==> config.mk <==
export PLATFORM = ihp-sg13g2
export DESIGN_NAME = configurable_blinky
export DESIGN_NICKNAME = d
export VERILOG_FILES = /design/src/rtl/configurable_blinky_pkg.sv /design/src/rtl/blinky_cmd_parser.sv /design/src/rtl/fifo_uart.sv /design/src/rtl/uart_rx.sv /design/src/rtl/configurable_blinky.sv
export SDC_FILE = /design/constraint.sdc
export NUM_CORES = 1
export LEC_CHECK = 0
export BUFFER_PORTS_ARGS = -buffer_cell sg13g2_buf_4
export CORE_MARGIN = 35
export CORE_UTILIZATION = 45
export DETAILED_ROUTE_END_ITERATION = 8
export PLACE_DENSITY = 0.64
export SYNTH_ARGS = -nofsm -noshare
export SYNTH_HDL_FRONTEND = slang
export SYNTH_SLANG_ARGS = --single-unit
export TNS_END_PERCENT = 100
==> constraint.sdc <==
create_clock -name clk -period 2.4 [get_ports clk]
set_clock_uncertainty 0.15 [all_clocks]
set_input_delay 0.48 -clock clk [delete_from_list [all_inputs] [get_ports clk]]
set_output_delay 0.48 -clock clk [all_outputs]
set_load 0.02 [all_outputs]
==> src/rtl/configurable_blinky_pkg.sv <==
// Shared constants for the UART-configured LED blinker: command bytes,
// parser states, register indices and register reset defaults.
package configurable_blinky_pkg;

   localparam logic [7:0] CMD_READ  = 8'h72;
   localparam logic [7:0] CMD_WRITE = 8'h77;

   typedef enum logic [2:0] {
      ST_IDLE,
      ST_ADDR,
      ST_VAL0,
      ST_VAL1,
      ST_VAL2,
      ST_VAL3,
      ST_EXEC
   } parse_state_t;

   localparam int REG_PERIOD = 0;
   localparam int REG_PAT_A  = 1;
   localparam int REG_PAT_B  = 2;
   localparam int REG_CTRL   = 3;

   localparam int REG_RST_N = 16;
   localparam logic [31:0] REG_RST [REG_RST_N] = '{
      32'd25_000_000, 32'h0000_0055, 32'h0000_00AA, 32'h0000_0001,
      32'h0, 32'h0, 32'h0, 32'h0,
      32'h0, 32'h0, 32'h0, 32'h0,
      32'h0, 32'h0, 32'h0, 32'h0
   };

   // Registers beyond the default table come up as zero.
   function automatic logic [31:0] reg_default(input int idx);
      logic [31:0] v;
      v = 32'h0;
      for (int k = 0; k < REG_RST_N; k++)
         if (k == idx) v = REG_RST[k];
      return v;
   endfunction

endpackage

==> src/rtl/blinky_cmd_parser.sv <==
// Command-frame parser and register file. Optional inter-byte timeout is
// built in when CFG_BLINKY_TIMEOUT_EN is defined.
module blinky_cmd_parser
   import configurable_blinky_pkg::*;
#(
   parameter int REG_DEPTH = 16,
   parameter int REG_WIDTH = 32,
   parameter int TIMEOUT   = 5208
) (
   input  logic                 clk,
   input  logic                 i_reset,
   input  logic [7:0]           i_data,
   input  logic                 i_data_valid,
   output logic [7:0]           o_tx_data,
   output logic                 o_tx_wr,
   output logic [REG_WIDTH-1:0] o_half_period,
   output logic [7:0]           o_pat_a,
   output logic [7:0]           o_pat_b,
   output logic                 o_enable,
   output logic                 o_period_wr
);

   localparam int AW = $clog2(REG_DEPTH);

   parse_state_t         state_q, state_d;
   logic                 is_read_q;
   logic [7:0]           addr_q;
   logic [REG_WIDTH-1:0] val_q;
   logic [1:0]           rd_idx_q;
   logic [REG_WIDTH-1:0] regs [REG_DEPTH];
   logic [REG_WIDTH-1:0] rd_word, wr_word;
   logic                 addr_ok, val_byte, reg_we, to_hit;

   assign addr_ok  = 32'(addr_q) < REG_DEPTH;
   assign val_byte = i_data_valid && (state_q inside {ST_VAL0, ST_VAL1, ST_VAL2, ST_VAL3});
   assign wr_word  = {val_q[REG_WIDTH-9:0], i_data};
   // Writes commit on the edge that accepts the last value byte.
   assign reg_we   = (state_q == ST_VAL3) && i_data_valid && !is_read_q && addr_ok;
   assign rd_word  = addr_ok ? regs[addr_q[AW-1:0]] : '0;

`ifdef CFG_BLINKY_TIMEOUT_EN
   localparam int TW = $clog2(TIMEOUT + 1);
   logic [TW-1:0] to_cnt;

   always_ff @(posedge clk) begin
      if (i_reset || state_q == ST_IDLE || i_data_valid) to_cnt <= '0;
      else if (to_cnt != TW'(TIMEOUT - 1))              to_cnt <= to_cnt + 1'b1;
   end

   assign to_hit = !(state_q inside {ST_IDLE, ST_EXEC}) && !i_data_valid &&
                   (to_cnt == TW'(TIMEOUT - 1));
`else
   assign to_hit = 1'b0;
`endif

   always_ff @(posedge clk) begin
      if (i_reset) state_q <= ST_IDLE;
      else         state_q <= state_d;
   end

   always_comb begin
      state_d   = state_q;
      o_tx_wr   = 1'b0;
      o_tx_data = 8'h00;
      unique case (state_q)
         ST_IDLE: if (i_data_valid && (i_data == CMD_READ || i_data == CMD_WRITE))
                     state_d = ST_ADDR;
         ST_ADDR: if (i_data_valid) state_d = ST_VAL0;
         ST_VAL0: if (i_data_valid) state_d = ST_VAL1;
         ST_VAL1: if (i_data_valid) state_d = ST_VAL2;
         ST_VAL2: if (i_data_valid) state_d = ST_VAL3;
         ST_VAL3: if (i_data_valid) state_d = ST_EXEC;
         ST_EXEC: begin
            o_tx_wr = is_read_q;
            unique case (rd_idx_q)
               2'd0: o_tx_data = rd_word[31:24];
               2'd1: o_tx_data = rd_word[23:16];
               2'd2: o_tx_data = rd_word[15:8];
               2'd3: o_tx_data = rd_word[7:0];
            endcase
            if (!is_read_q || rd_idx_q == 2'd3) state_d = ST_IDLE;
         end
         default: state_d = ST_IDLE;
      endcase
      if (to_hit) state_d = ST_IDLE;
   end

   always_ff @(posedge clk) begin
      if (i_reset) begin
         is_read_q <= 1'b0;
         addr_q    <= '0;
         val_q     <= '0;
         rd_idx_q  <= '0;
         for (int i = 0; i < REG_DEPTH; i++) regs[i] <= REG_WIDTH'(reg_default(i));
      end else begin
         if (state_q == ST_IDLE && i_data_valid) is_read_q <= (i_data == CMD_READ);
         if (state_q == ST_ADDR && i_data_valid) addr_q <= i_data;
         if (val_byte) val_q <= wr_word;
         if (reg_we)   regs[addr_q[AW-1:0]] <= wr_word;
         rd_idx_q <= (state_q == ST_EXEC && is_read_q) ? rd_idx_q + 2'd1 : 2'd0;
      end
   end

   assign o_half_period = regs[REG_PERIOD];
   assign o_pat_a       = regs[REG_PAT_A][7:0];
   assign o_pat_b       = regs[REG_PAT_B][7:0];
   assign o_enable      = regs[REG_CTRL][0];
   assign o_period_wr   = reg_we && (32'(addr_q) == REG_PERIOD);

endmodule

==> src/rtl/fifo_uart.sv <==
// Byte FIFO feeding a UART 8N1 transmitter. Writes to a full FIFO are dropped.
// With i_fifo_en, a burst still being written is held until LEVEL bytes queue.
module fifo_uart #(
   parameter int DIVISOR = 434,
   parameter int DEPTH   = 16,
   parameter int LEVEL   = 2
) (
   input  logic       clk,
   input  logic       i_reset,
   input  logic       i_wr,
   input  logic [7:0] i_data,
   input  logic       i_tx_en,
   input  logic       i_fifo_en,
   output logic       o_tx
);

   localparam int AW = $clog2(DEPTH);
   localparam int CW = $clog2(DIVISOR + 1);

   logic [7:0]    mem [DEPTH];
   logic [AW-1:0] wptr, rptr;
   logic [AW:0]   count;
   logic          push, pop;
   logic          busy;
   logic [8:0]    tx_sh;
   logic [3:0]    tx_bits;
   logic [CW-1:0] tx_cnt;

   assign push = i_wr && (32'(count) != DEPTH);
   assign pop  = !busy && i_tx_en && (count != '0) &&
                 (!i_fifo_en || !i_wr || 32'(count) >= LEVEL);

   always_ff @(posedge clk) begin
      if (push) mem[wptr] <= i_data;
   end

   always_ff @(posedge clk) begin
      if (i_reset) begin
         wptr    <= '0;
         rptr    <= '0;
         count   <= '0;
         busy    <= 1'b0;
         tx_sh   <= '1;
         tx_bits <= '0;
         tx_cnt  <= '0;
         o_tx    <= 1'b1;
      end else begin
         if (push) wptr <= wptr + 1'b1;
         if (pop)  rptr <= rptr + 1'b1;
         count <= count + (AW+1)'(push) - (AW+1)'(pop);
         if (pop) begin
            busy    <= 1'b1;
            o_tx    <= 1'b0;
            tx_sh   <= {1'b1, mem[rptr]};
            tx_bits <= 4'd9;
            tx_cnt  <= CW'(DIVISOR - 1);
         end else if (busy) begin
            if (tx_cnt != '0) begin
               tx_cnt <= tx_cnt - 1'b1;
            end else if (tx_bits != '0) begin
               o_tx    <= tx_sh[0];
               tx_sh   <= {1'b1, tx_sh[8:1]};
               tx_bits <= tx_bits - 1'b1;
               tx_cnt  <= CW'(DIVISOR - 1);
            end else begin
               busy <= 1'b0;
            end
         end
      end
   end

endmodule

==> src/rtl/uart_rx.sv <==
// UART 8N1 receiver: 2-flop input synchronizer, mid-bit sampling,
// one-cycle o_data_valid pulse per accepted byte.
module uart_rx #(
   parameter int DIVISOR       = 434,
   parameter int SAMPLE_PHASE  = DIVISOR / 2,
   parameter int LITTLE_ENDIAN = 1
) (
   input  logic       clk,
   input  logic       i_reset,
   input  logic       i_rx,
   output logic [7:0] o_data,
   output logic       o_data_valid
);

   localparam int CW = $clog2(DIVISOR + 1);

   logic          rx_s1, rx_s2;
   logic          busy;
   logic [3:0]    bit_idx;
   logic [CW-1:0] cnt;
   logic [7:0]    shreg;

   always_ff @(posedge clk) begin
      if (i_reset) begin
         rx_s1        <= 1'b1;
         rx_s2        <= 1'b1;
         busy         <= 1'b0;
         bit_idx      <= '0;
         cnt          <= '0;
         shreg        <= '0;
         o_data       <= '0;
         o_data_valid <= 1'b0;
      end else begin
         rx_s1        <= i_rx;
         rx_s2        <= rx_s1;
         o_data_valid <= 1'b0;
         if (!busy) begin
            if (!rx_s2) begin
               busy    <= 1'b1;
               bit_idx <= '0;
               cnt     <= CW'(SAMPLE_PHASE);
            end
         end else if (cnt != '0) begin
            cnt <= cnt - 1'b1;
         end else begin
            cnt     <= CW'(DIVISOR - 1);
            bit_idx <= bit_idx + 1'b1;
            if (bit_idx == 4'd0) begin
               // a start bit that is high again at mid-bit was a glitch
               if (rx_s2) busy <= 1'b0;
            end else if (bit_idx == 4'd9) begin
               busy         <= 1'b0;
               o_data       <= shreg;
               o_data_valid <= rx_s2;
            end else if (LITTLE_ENDIAN != 0) begin
               shreg <= {rx_s2, shreg[7:1]};
            end else begin
               shreg <= {shreg[6:0], rx_s2};
            end
         end
      end
   end

endmodule

==> src/rtl/configurable_blinky.sv <==
// LED pattern alternator configured over a UART register interface.
// Define CFG_BLINKY_TIMEOUT_EN to abandon partial frames after TIMEOUT clocks.
module configurable_blinky
   import configurable_blinky_pkg::*;
#(
   parameter int CLK_FREQ  = 50_000_000,
   parameter int BAUDRATE  = 115200,
   parameter int DIVISOR   = CLK_FREQ / BAUDRATE,
   parameter int REG_DEPTH = 16,
   parameter int REG_WIDTH = 32,
   parameter int TIMEOUT   = 10 * DIVISOR * 12
) (
   input  logic       clk,
   input  logic       i_reset,
   input  logic       i_rx,
   output logic       o_tx,
   input  logic [1:0] i_buttons,
   output logic [7:0] o_leds
);

   logic [7:0]           rx_data, tx_data, pat_a, pat_b;
   logic                 rx_valid, tx_wr, enable, period_wr;
   logic [REG_WIDTH-1:0] half_period, cnt;
   logic [1:0]           btn_s1, btn_s2;
   logic                 phase, run, wrap;

   uart_rx #(
      .DIVISOR      (DIVISOR),
      .SAMPLE_PHASE (DIVISOR / 2),
      .LITTLE_ENDIAN(1)
   ) u_rx (
      .clk         (clk),
      .i_reset     (i_reset),
      .i_rx        (i_rx),
      .o_data      (rx_data),
      .o_data_valid(rx_valid)
   );

   blinky_cmd_parser #(
      .REG_DEPTH(REG_DEPTH),
      .REG_WIDTH(REG_WIDTH),
      .TIMEOUT  (TIMEOUT)
   ) u_parser (
      .clk          (clk),
      .i_reset      (i_reset),
      .i_data       (rx_data),
      .i_data_valid (rx_valid),
      .o_tx_data    (tx_data),
      .o_tx_wr      (tx_wr),
      .o_half_period(half_period),
      .o_pat_a      (pat_a),
      .o_pat_b      (pat_b),
      .o_enable     (enable),
      .o_period_wr  (period_wr)
   );

   fifo_uart #(
      .DIVISOR(DIVISOR),
      .DEPTH  (16),
      .LEVEL  (2)
   ) u_tx (
      .clk      (clk),
      .i_reset  (i_reset),
      .i_wr     (tx_wr),
      .i_data   (tx_data),
      .i_tx_en  (1'b1),
      .i_fifo_en(1'b1),
      .o_tx     (o_tx)
   );

   always_ff @(posedge clk) begin
      if (i_reset) begin
         btn_s1 <= '0;
         btn_s2 <= '0;
      end else begin
         btn_s1 <= i_buttons;
         btn_s2 <= btn_s1;
      end
   end

   // A zero half-period stalls everything rather than wrapping every cycle.
   assign run  = enable && !btn_s2[0] && (half_period != '0);
   assign wrap = run && (cnt >= half_period - 1'b1);

   always_ff @(posedge clk) begin
      if (i_reset) begin
         cnt   <= '0;
         phase <= 1'b0;
      end else begin
         if (period_wr || wrap) cnt <= '0;
         else if (run)          cnt <= cnt + 1'b1;
         if (wrap) phase <= ~phase;
      end
   end

   assign o_leds = btn_s2[1] ? 8'h00 : (phase ? pat_b : pat_a);

endmodule

==> parameters.txt, run 1 <==
Parameter                              Value

Placed design
  Area after detailed placement    80800 µm²
  Detailed placement HPWL    111000 µm
  GP Congestion    0.466
  Port-buffer cells    13
  Worst slack at placement    -0.104 ns

Clock network
  Num Clock Sinks    792
  Root Buffer    sg13g2_buf_16
  Max Root-Sink Buffers    3
  Clock buffer count from CTS    116
  Clock tree from TritonCTS    built
  Clock transition at the registers of the reported paths    0.03 ns
  H-Tree Depth    4
  Skew-Pair Late Insertion Delay    0.37 ns

Job
  Max-capacitance violation count    0

Timing
  Final min period    2.38 ns
  Setup repair after global routing missed its margin    yes
  Worst hold margin    0.107 ns
  Worst path setup slack after routing    0.0181 ns
  Max-fanout violation count    1
  Slew Limit Headroom    0.772
  Transition time at the pin with the least slew margin    0.572 ns
  Setup violation total in the final timing report    0
  Final Max Slew Viols    0
  Total count of hold-check failures in the final report    0
  Final period utilization    0.992
  Total negative slack    0 ns
  Upper clock frequency limit    0.420 GHz

Global routing
  Number of global-route vias before repair    30.3k
  Antenna violations before repair    0
  Maximum number of pins on one net before global-route repair    17
  Leftover overflow at the end of global routing    0
  Global-route usage over all layers    0.0828
  Wire length of the first global-routing pass    220000 µm

Die
  Die height    474 µm
  Overall die area    225000 µm²
  Cell row count    106
  IO Pins    14
  Floorplan Core Area    162000 µm²
  Die span in x    474 µm
  Starting density of the core    0.454
  Tap Cells    0

Routing
  Detailed-route vias per instance    5.92
  1st-pass router iterations    5
  DRT iter0 DRCs    1471
  Metal4 wirelength from detailed routing    4710 µm
  Remaining number of nets flagged by the antenna check after routing    0
  Residual DRC count    0
  Metal3 routed wirelength    63700 µm
  Wirelength per Cell    28.8 µm
  Detailed-route wire length    146000 µm
  Vias post-DR    30.0k
  Metal2 Wirelength    77100 µm

Power
  Total power    31500 µW
  Static power due to leakage    5.19 µW
  Power Dens Cells    362 nW/µm²
  Highest ir drop seen on vdd    17600 µV

Synth
  Number of storage elements in the synthesis netlist    792
  Sequential element share of the synthesized area    0.528
  Number of distinct library cell variants in the gate-level netlist after synthesis    42
  Ranking of synthesized cells by area    sg13g2_dfrbpq_1, sg13g2_nand2_1, sg13g2_mux4_1
  Count leader, synth    sg13g2_nand2_1
  Main synth FF type    sg13g2_dfrbpq_1
  Count of yosys warnings during synthesis    1
  List of most frequent post-synthesis cells    sg13g2_nand2_1, sg13g2_dfrbpq_1, sg13g2_o21ai_1
  Top-area cell type share of the netlist area    0.528
  Mean instance size in the synthesized netlist    18.4 µm²
  Gate Count Post-Synth    3992
  Library cell with the largest summed area after synthesis    sg13g2_dfrbpq_1
  Synth Cell Area    73500 µm²

Layout
  Final instance area    86900 µm²
  Antenna diode count    0
  Count of nets after finishing    5057
  Fraction of layout cells with a size suffix above 1    0.0768
  Area growth from synthesis to final layout    18.2%

Min path
  Hold Crit Class    reg -> reg

Critical path
  Critical setup path kind    reg -> reg
  Critical path cell sequence    buf_1 > nor4_2 > nand3_1 > buf_1 > nor2_1 > nand3b_1 > nand3_1 > o21ai_1 > and3_1 > a221oi_1 > buf_2 > a22oi_1 > a21oi_2 > buf_8 > buf_2 > nor3_2
  Element type at the critical path start    register
  Worst R2R Setup Slack    0.02 ns
  Slowest cell delay on critical path    0.21 ns
  Required arrival time at the worst endpoint    2.47 ns
  Critical path buffers and inverters    5
  Worst-path fanout max    8
  Cell family contributing the most delay on the critical path    simple AND/OR/NAND/NOR gates
  Worst Setup End Kind    register
  Arrival time of data at the critical path endpoint    2.45 ns
  Worst path slowest cell    sg13g2_nor4_2

Run status
  Violated checks    fanout limit
  Outcome    finished, violations left
sequential cells by signal (all words and copies together), names as in the netlist, 2 cells and up, named ones only:
| name | flops |
|---|---|
| btn_s1 | 2 |
| btn_s2 | 2 |
| cnt | 32 |
| u_parser.addr_q | 8 |
| u_parser.rd_idx_q | 2 |
| u_parser.regs | 512 |
| u_parser.state_q | 3 |
| u_parser.val_q | 24 |
| u_rx.bit_idx | 4 |
| u_rx.cnt | 9 |
| u_rx.o_data | 8 |
| u_rx.shreg | 8 |
| u_tx.count | 5 |
| u_tx.mem | 128 |
| u_tx.rptr | 4 |
| u_tx.tx_bits | 4 |
| u_tx.tx_cnt | 9 |
| u_tx.tx_sh | 8 |
| u_tx.wptr | 4 |
logic make-up (layout without fill, tap and decap cells):
kind of cell	count (synthesis)	after routing	share of synthesized area
buffers and inverters	552	832	0.0603
multiplexers	361	361	0.144
AO/OA/AOI/OAI	706	706	0.0898
flip-flops	792	792	0.528
AND/OR/NAND/NOR	1511	1511	0.164
XOR/XNOR	69	69	0.0136
other	1	792	0.0000987
through the flow:
step | cells | utilization
detailed placement | 4911 | 0.499
finish | 5063 | 0.537
global placement | 4911 | 0.499
floorplan | 4783 | -
CTS | 5053 | 0.536
global route | 5063 | 0.537
power breakdown:
part	switching [µW]	internal (µW)	total [µW]
combinational	743	597	1340
sequential	146	18200	18300
clock	4020	7790	11800
total	4910	26500	31500
cell type report:
type	count	area, µm²
clock buffers	129	5850
flip-flops and latches	792	38800
multi-input cells	2647	30300
repair buffers	611	5690
fillers	8644	75000
inverters	92	503
tie cells	792	5750
routing by layer:
layer / global-route usage / vias to the layer above / share of wire
Metal1: - / 15700 / -
Metal2: 0.204 / 13700 / 0.53
Metal3: 0.133 / 583 / 0.44
Metal4: 0.000977 / 10 / 0.032
Metal5: 0 / - / 0.00056
final timing paths:
check                 startpoint  cells past startpoint   endpoint
max          u_parser.regs[0][3]                     16     cnt[4]
min                    btn_s1[1]                      1  btn_s2[1]
max reg2reg  u_parser.regs[0][3]                     16     cnt[4]
min reg2reg            btn_s1[1]                      1  btn_s2[1]
placed cells by master (no fill, tap or decap), types with 43 or more instances in the layout:
master | Yosys | routed
sg13g2_buf_16 | 5 | 129
sg13g2_nor3_1 | 51 | 48
sg13g2_mux4_1 | 203 | 203
sg13g2_dfrbpq_1 | 792 | 791
sg13g2_mux2_1 | 158 | 158
sg13g2_buf_2 | 41 | 109
sg13g2_a21oi_1 | 102 | 102
sg13g2_nor2_1 | 113 | 112
sg13g2_tiehi | 1 | 792
sg13g2_nand2_1 | 1094 | 1094
sg13g2_inv_1 | 91 | 91
sg13g2_o21ai_1 | 537 | 537
sg13g2_buf_8 | 12 | 43
sg13g2_a22oi_1 | 43 | 43
sg13g2_xnor2_1 | 44 | 44
sg13g2_buf_1 | 384 | 411
sg13g2_buf_4 | 18 | 46
timing repair:
action	4_1_cts	5_1_grt
endpoints found under the hold margin	0	2
setup buffers	13	8
pin swaps	9	12
gates resized for setup	2	10
hold buffers	0	2
setup endpoints to repair	26	225
No activity file was read; power rests on OpenSTA's default activity.
==> run 2: changes to the inputs <==
Settings changed: PLACE_DENSITY 0.64 to 0.63, SLEW_MARGIN set to 0.
==> parameters.txt, run 2 (synthesis results as in run 1) <==
Parameter                              Value

Run status
  Outcome    finished, violations left
  Violated checks    fanout limit, setup timing

Die
  Die height    474 µm (unchanged)
  Starting density of the core    0.454 (unchanged)
  Cell row count    106 (unchanged)
  Overall die area    225000 µm² (unchanged)
  IO Pins    14 (unchanged)
  Floorplan Core Area    162000 µm² (unchanged)
  Die span in x    474 µm (unchanged)
  Tap Cells    0 (unchanged)

Timing
  Worst path setup slack after routing    -0.00459 ns (-0.0227 ns)
  Transition time at the pin with the least slew margin    0.627 ns (+0.0543 ns)
  Setup violation total in the final timing report    1 (+1)
  Max-fanout violation count    1 (unchanged)
  Total count of hold-check failures in the final report    0 (unchanged)
  Final min period    2.40 ns (+0.0227 ns)
  Final Max Slew Viols    0 (unchanged)
  Slew Limit Headroom    0.750 (-0.0217)
  Upper clock frequency limit    0.416 GHz (-0.94%)
  Setup repair after global routing missed its margin    yes
  Final period utilization    1.00 (+0.00947)

Global routing
  Number of global-route vias before repair    30.2k (-0.37%)
  Antenna violations before repair    0 (unchanged)
  Wire length of the first global-routing pass    219000 µm (-0.35%)
  Maximum number of pins on one net before global-route repair    17 (unchanged)
  Leftover overflow at the end of global routing    0 (unchanged)
  Global-route usage over all layers    0.0824 (-0.000397)

Critical path
  Cell repeated most along the worst path    sg13g2_buf_2
  Worst path slowest cell    sg13g2_nor4_2
  Critical path buffers and inverters    5 (unchanged)
  Cell family contributing the most delay on the critical path    simple AND/OR/NAND/NOR gates
  Element type at the critical path start    register
  Worst setup path startpoint    u_parser.regs[0][0]
  Capture point of the worst reg-to-reg path    phase
  Crit path to    phase
  Required arrival time at the worst endpoint    2.47 ns (about the same)
  Slowest cell delay on critical path    0.19 ns (-0.02 ns)
  Critical setup path kind    reg -> reg
  Arrival time of data at the critical path endpoint    2.48 ns (+0.03 ns)
  Worst Setup End Kind    register
  Critical path cell sequence    nor4_2 > buf_1 > nand2b_2 > nor4_2 > buf_2 > nand3_1 > buf_2 > xnor2_1 > a221oi_1 > nand4_1 > buf_2 > nor2_2 > a22oi_1 > a21oi_2 > buf_8 > mux2_1
  Worst R2R Setup Slack    -0.005 ns (-0.02 ns)
  Instance count on the critical path    16 (unchanged)
  Worst-path fanout max    8 (unchanged)
  Start of the worst register-to-register path    u_parser.regs[0][0]
  Reg2Reg Depth    16 (unchanged)

Clock network
  Root Buffer    sg13g2_buf_16
  Clock transition at the registers of the reported paths    0.03 ns (about the same)
  Clock tree from TritonCTS    built
  Clock buffer count from CTS    116 (unchanged)
  Skew-Pair Late Insertion Delay    0.38 ns (about the same)
  H-Tree Depth    4 (unchanged)
  Max Root-Sink Buffers    3 (unchanged)
  Num Clock Sinks    792 (unchanged)

Layout
  Most frequent standard cell in the layout excluding fill and tap cells    sg13g2_nand2_1
  Register containing the most flip-flops in the final layout    u_parser.regs
  Final Core Density    0.537 (about the same)
  Fraction of layout cells with a size suffix above 1    0.0724 (-0.00441)
  Antenna diode count    0 (unchanged)
  Max FFs per register    512 (unchanged)
  Count of nets after finishing    5075 (+0.36%)
  Largest registers in the final layout    u_parser.regs: 512 flops, u_tx.mem: 128 flops, cnt: 32 flops
  Most frequent cells in the layout    sg13g2_nand2_1, sg13g2_tiehi, sg13g2_dfrbpq_1, sg13g2_o21ai_1, sg13g2_buf_1
  Final instance area    86900 µm² (about the same)
  Area growth from synthesis to final layout    18.1% (about the same)

Routing
  Metal3 routed wirelength    63000 µm (-1.2%)
  Remaining number of nets flagged by the antenna check after routing    0 (unchanged)
  Detailed-route wire length    146000 µm (about the same)
  Metal4 wirelength from detailed routing    3300 µm (-30%)
  Metal2 Wirelength    79300 µm (+2.8%)
  Residual DRC count    0 (unchanged)
  Detailed-route vias per instance    5.91 (-0.15%)
  DRT iter0 DRCs    1458 (-0.88%)
  Wirelength per Cell    28.7 µm (-0.30%)
  1st-pass router iterations    5 (unchanged)
  Highest Signal Layer    Metal5
  Vias post-DR    30.0k (+0.21%)

Placed design
  Area after detailed placement    80700 µm² (-0.13%)
  Port-buffer cells    13 (unchanged)
  GP Congestion    0.461 (-1.2%)
  Detailed placement HPWL    110000 µm (-0.68%)

Power
  Static power due to leakage    5.19 µW (about the same)
  Total power    31500 µW (about the same)
  Power Dens Cells    362 nW/µm² (about the same)
  Highest ir drop seen on vdd    14800 µV (-16%)

Min path
  Min-Delay Startpoint    btn_s1[1]
  Hold Crit Class    reg -> reg

Job
  Max-capacitance violation count    0 (unchanged)
-- run 2: worst min path at each step --
stage / end / slack, ns / cells after the start
CTS: btn_s1[1] / 0.003 / 2
detailed placement: btn_s2[0] / 0.10 / 1
global placement: btn_s2[0] / 0.10 / 1
finish: btn_s2[1] / 0.11 / 1
global route: btn_s2[1] / 0.13 / 1
floorplan: btn_s2[0] / 0.1 / 1
-- run 2: metal layers --
layer,global-route usage,up-vias
Metal1,-,15700
Metal2,0.205,13800
Metal3,0.131,511
Metal4,0.000756,8
Metal5,0,-
-- run 2: worst register-to-register path, delay by kind of cell, from the launching register on --
kind | cells | stage delay, ns
and+or+nand+nor | 6 | 0.77
buffers and inverters | 5 | 0.60
muxes | 1 | 0.16
DFF | 1 | 0.18
AOI/OAI and AO/OA | 3 | 0.33
xor gates and xnor gates | 1 | 0.09
-- run 2: repair_timing --
item	4_1_cts	5_1_grt
endpoints found under the setup margin	32	146
setup buffers	6	11
endpoints found under the hold margin	0	3
pin swaps	4	39
hold buffers	0	3
gates resized for setup	3	23
-- run 2: final cells by class --
cell class / instances / area, µm²
repair buffers: 629 / 5590
clock buffers: 129 / 5850
flip-flops and latches: 792 / 38800
inverters: 92 / 503
tie cells: 792 / 5750
fillers: 8623 / 75100
multi-input cells: 2647 / 30400
-- run 2: through the flow --
stage          setup TNS (ns)  setup WS (ns)  std cells  hold slack [ns]
2_1_floorplan               0          0.154       4783           0.0964
6_report             -0.00459       -0.00459       5081            0.111
5_1_grt                 -4.01         -0.150       5081            0.131
3_3_place_gp            -1.59        -0.0728       4932            0.104
4_1_cts                     0        0.00554       5068          0.00280
3_5_place_dp            -1.48        -0.0688       4933            0.101
-- run 2: power by group --
| group | internal (µW) | switching [µW] |
|---|---|---|
| registers | 18200 | 143 |
| clock network | 7790 | 4030 |
| logic | 587 | 744 |
==> run 3: changes to the inputs <==
--- a/config.mk
+++ b/config.mk
@@ -10,4 +10,6 @@
 export CORE_UTILIZATION = 45
 export DETAILED_ROUTE_END_ITERATION = 8
+export GPL_ROUTABILITY_DRIVEN = 0
+export HOLD_SLACK_MARGIN = 0.12
 export PLACE_DENSITY = 0.63
 export SLEW_MARGIN = 0
--- a/constraint.sdc
+++ b/constraint.sdc
@@ -3,3 +3,3 @@
 set_input_delay 0.48 -clock clk [delete_from_list [all_inputs] [get_ports clk]]
 set_output_delay 0.48 -clock clk [all_outputs]
-set_load 0.02 [all_outputs]
+set_load 0.01 [all_outputs]
==> parameters.txt, run 3 (synthesis results as in run 1) <==
Parameter                              Value

Run status
  Outcome    finished, violations left
  Violated checks    fanout limit

Layout
  Antenna diode count    0 (unchanged)
  Area growth from synthesis to final layout    18.2% (about the same)
  Most frequent cells in the layout    sg13g2_nand2_1, sg13g2_tiehi, sg13g2_dfrbpq_1, sg13g2_o21ai_1, sg13g2_buf_1
  Final Core Density    0.537 (about the same)
  Final instance area    86900 µm² (about the same)
  Fraction of layout cells with a size suffix above 1    0.0724 (about the same)
  Count of nets after finishing    5077 (+0.039%)
  Most frequent standard cell in the layout excluding fill and tap cells    sg13g2_nand2_1
  Largest registers in the final layout    u_parser.regs: 512 flops, u_tx.mem: 128 flops, cnt: 32 flops
  Register containing the most flip-flops in the final layout    u_parser.regs
  Max FFs per register    512 (unchanged)
  Count of non-filler cells in the finished layout    5083 (+0.039%)

Routing
  1st-pass router iterations    7 (+2)
  Detailed-route wire length    146000 µm (about the same)
  Remaining number of nets flagged by the antenna check after routing    0 (unchanged)
  Wirelength per Cell    28.7 µm (about the same)
  Highest Signal Layer    Metal5
  Metal2 Wirelength    79000 µm (-0.42%)
  Detailed-route vias per instance    5.92 (+0.16%)
  Metal3 routed wirelength    63000 µm (about the same)
  Residual DRC count    0 (unchanged)
  Metal4 wirelength from detailed routing    3730 µm (+13%)
  DRT iter0 DRCs    1426 (-2.2%)
  Vias post-DR    30.1k (+0.20%)

Clock network
  H-Tree Depth    4 (unchanged)
  Clock tree from TritonCTS    built
  Num Clock Sinks    792 (unchanged)
  Clock transition at the registers of the reported paths    0.03 ns (about the same)
  Max Root-Sink Buffers    3 (unchanged)
  Root Buffer    sg13g2_buf_16
  Clock buffer count from CTS    116 (unchanged)
  Skew-Pair Late Insertion Delay    0.38 ns (about the same)

Placed design
  Number of cells in the design after placement    4933 (unchanged)
  Area after detailed placement    80700 µm² (unchanged)
  Port-buffer cells    13 (unchanged)
  Detailed placement HPWL    110000 µm (unchanged)

Timing
  Final period utilization    1.00 (-0.00234)
  Final Max Slew Viols    0 (unchanged)
  Slew Limit Headroom    0.751 (about the same)
  Transition time at the pin with the least slew margin    0.625 ns (-0.00155 ns)
  Final min period    2.40 ns (-0.00562 ns)
  Setup repair after global routing missed its margin    yes
  Setup violation total in the final timing report    0 (-1)
  Total negative slack    0 ns (+0.00459 ns)
  Upper clock frequency limit    0.417 GHz (+0.23%)
  Total count of hold-check failures in the final report    0 (unchanged)
  Max-fanout violation count    1 (unchanged)

Power
  Highest ir drop seen on vdd    14800 µV (-0.13%)
  Portion of total power attributed to sequential cells    0.582 (about the same)
  Switch share    0.156 (about the same)
  Combinational cell fraction of total power    0.042 (about the same)
  Static power due to leakage    5.19 µW (about the same)
  Proportion of power drawn by the clock network    0.376 (about the same)
  Int Pwr    26500 µW (about the same)
  Switch Pwr    4910 µW (about the same)
  Power Dens Cells    362 nW/µm² (about the same)

Min path
  Hold Crit Class    reg -> reg

Die
  IO Pins    14 (unchanged)
  Overall die area    225000 µm² (unchanged)
  Starting density of the core    0.454 (unchanged)
  Die height    474 µm (unchanged)
  Die span in x    474 µm (unchanged)
  Floorplan Core Area    162000 µm² (unchanged)
  Cell row count    106 (unchanged)
  Tap Cells    0 (unchanged)

Global routing
  Global-route usage over all layers    0.0824 (about the same)
  Maximum number of pins on one net before global-route repair    17 (unchanged)
  Wire length of the first global-routing pass    219000 µm (about the same)
  Antenna violations before repair    0 (unchanged)
  Number of global-route vias before repair    30.2k (+0.093%)
  Leftover overflow at the end of global routing    0 (unchanged)

Critical path
  Arrival time of data at the critical path endpoint    2.47 ns (about the same)
  Required arrival time at the worst endpoint    2.47 ns (about the same)
  Worst-path fanout max    8 (unchanged)
  Worst Setup End Kind    register
  Critical setup path kind    reg -> reg
  Element type at the critical path start    register

Job
  Max-capacitance violation count    0 (unchanged)
## run 3: path summary, 6_finish.rpt
| check | start | slack (ns) | cells past startpoint | end |
|---|---|---|---|---|
| max reg2reg | u_parser.regs[0][0] | 0.001 | 16 | phase |
| max | u_parser.regs[0][0] | 0.001 | 16 | phase |
| min | u_rx.rx_s1 | 0.13 | 1 | u_rx.rx_s2 |
| min reg2reg | u_rx.rx_s1 | 0.13 | 1 | u_rx.rx_s2 |
## run 3: power by group through the flow
stage               Combinational, µW  Sequential (µW)  Clock, µW
floorplan                        1150            18400          0
global placement                 1300            18400          0
detailed placement               1310            18400          0
CTS                              1320            18300      11900
global route                     1480            18300      12400
finish                           1330            18300      11800
## run 3: area by class of cell
cell class / instances / area (µm²)
Fill cell: 8619 / 75000
Sequential cell: 792 / 38800
Multi-Input combinational cell: 2647 / 30400
Clock buffer: 129 / 5850
Tie cell: 792 / 5750
Timing Repair Buffer: 631 / 5620
Inverter: 92 / 503
## run 3: layer usage
metal	global-route usage	vias up
Metal1	-	15700
Metal2	0.205	13800
Metal3	0.131	547
Metal4	0.000756	4
Metal5	0	-
## run 3: repair_timing
action | in CTS | in global routing
hold endpoints to repair | 5 | 0
resized for setup | 3 | 23
hold buffers | 5 | 0
endpoints found under the setup margin | 32 | 146
setup buffers | 6 | 11
pin swaps | 4 | 39
## run 3: worst max-delay path, cell delays in order, from the launching register on
cell and delay (ns):
sg13g2_dfrbpq_2 0.18, sg13g2_nor4_2 0.19, sg13g2_buf_1 0.12, sg13g2_nand2b_2 0.12, sg13g2_nor4_2 0.17, sg13g2_buf_2 0.13
sg13g2_nand3_1 0.12, sg13g2_buf_2 0.12, sg13g2_xnor2_1 0.09, sg13g2_a221oi_1 0.15, sg13g2_nand4_1 0.12, sg13g2_buf_2 0.12
sg13g2_nor2_2 0.05, sg13g2_a22oi_1 0.09, sg13g2_a21oi_2 0.09, sg13g2_buf_8 0.11, sg13g2_mux2_1 0.16
## run 3: metrics by stage
step | hold WS (ns) | total power, µW | setup WS, ns
floorplan | 0.0964 | 19500 | 0.154
global placement | 0.104 | 19700 | -0.0728
detailed placement | 0.101 | 19800 | -0.0688
CTS | 0.136 | 31500 | 0.00554
global route | 0.149 | 32200 | -0.150
finish | 0.131 | 31500 | 0.00103
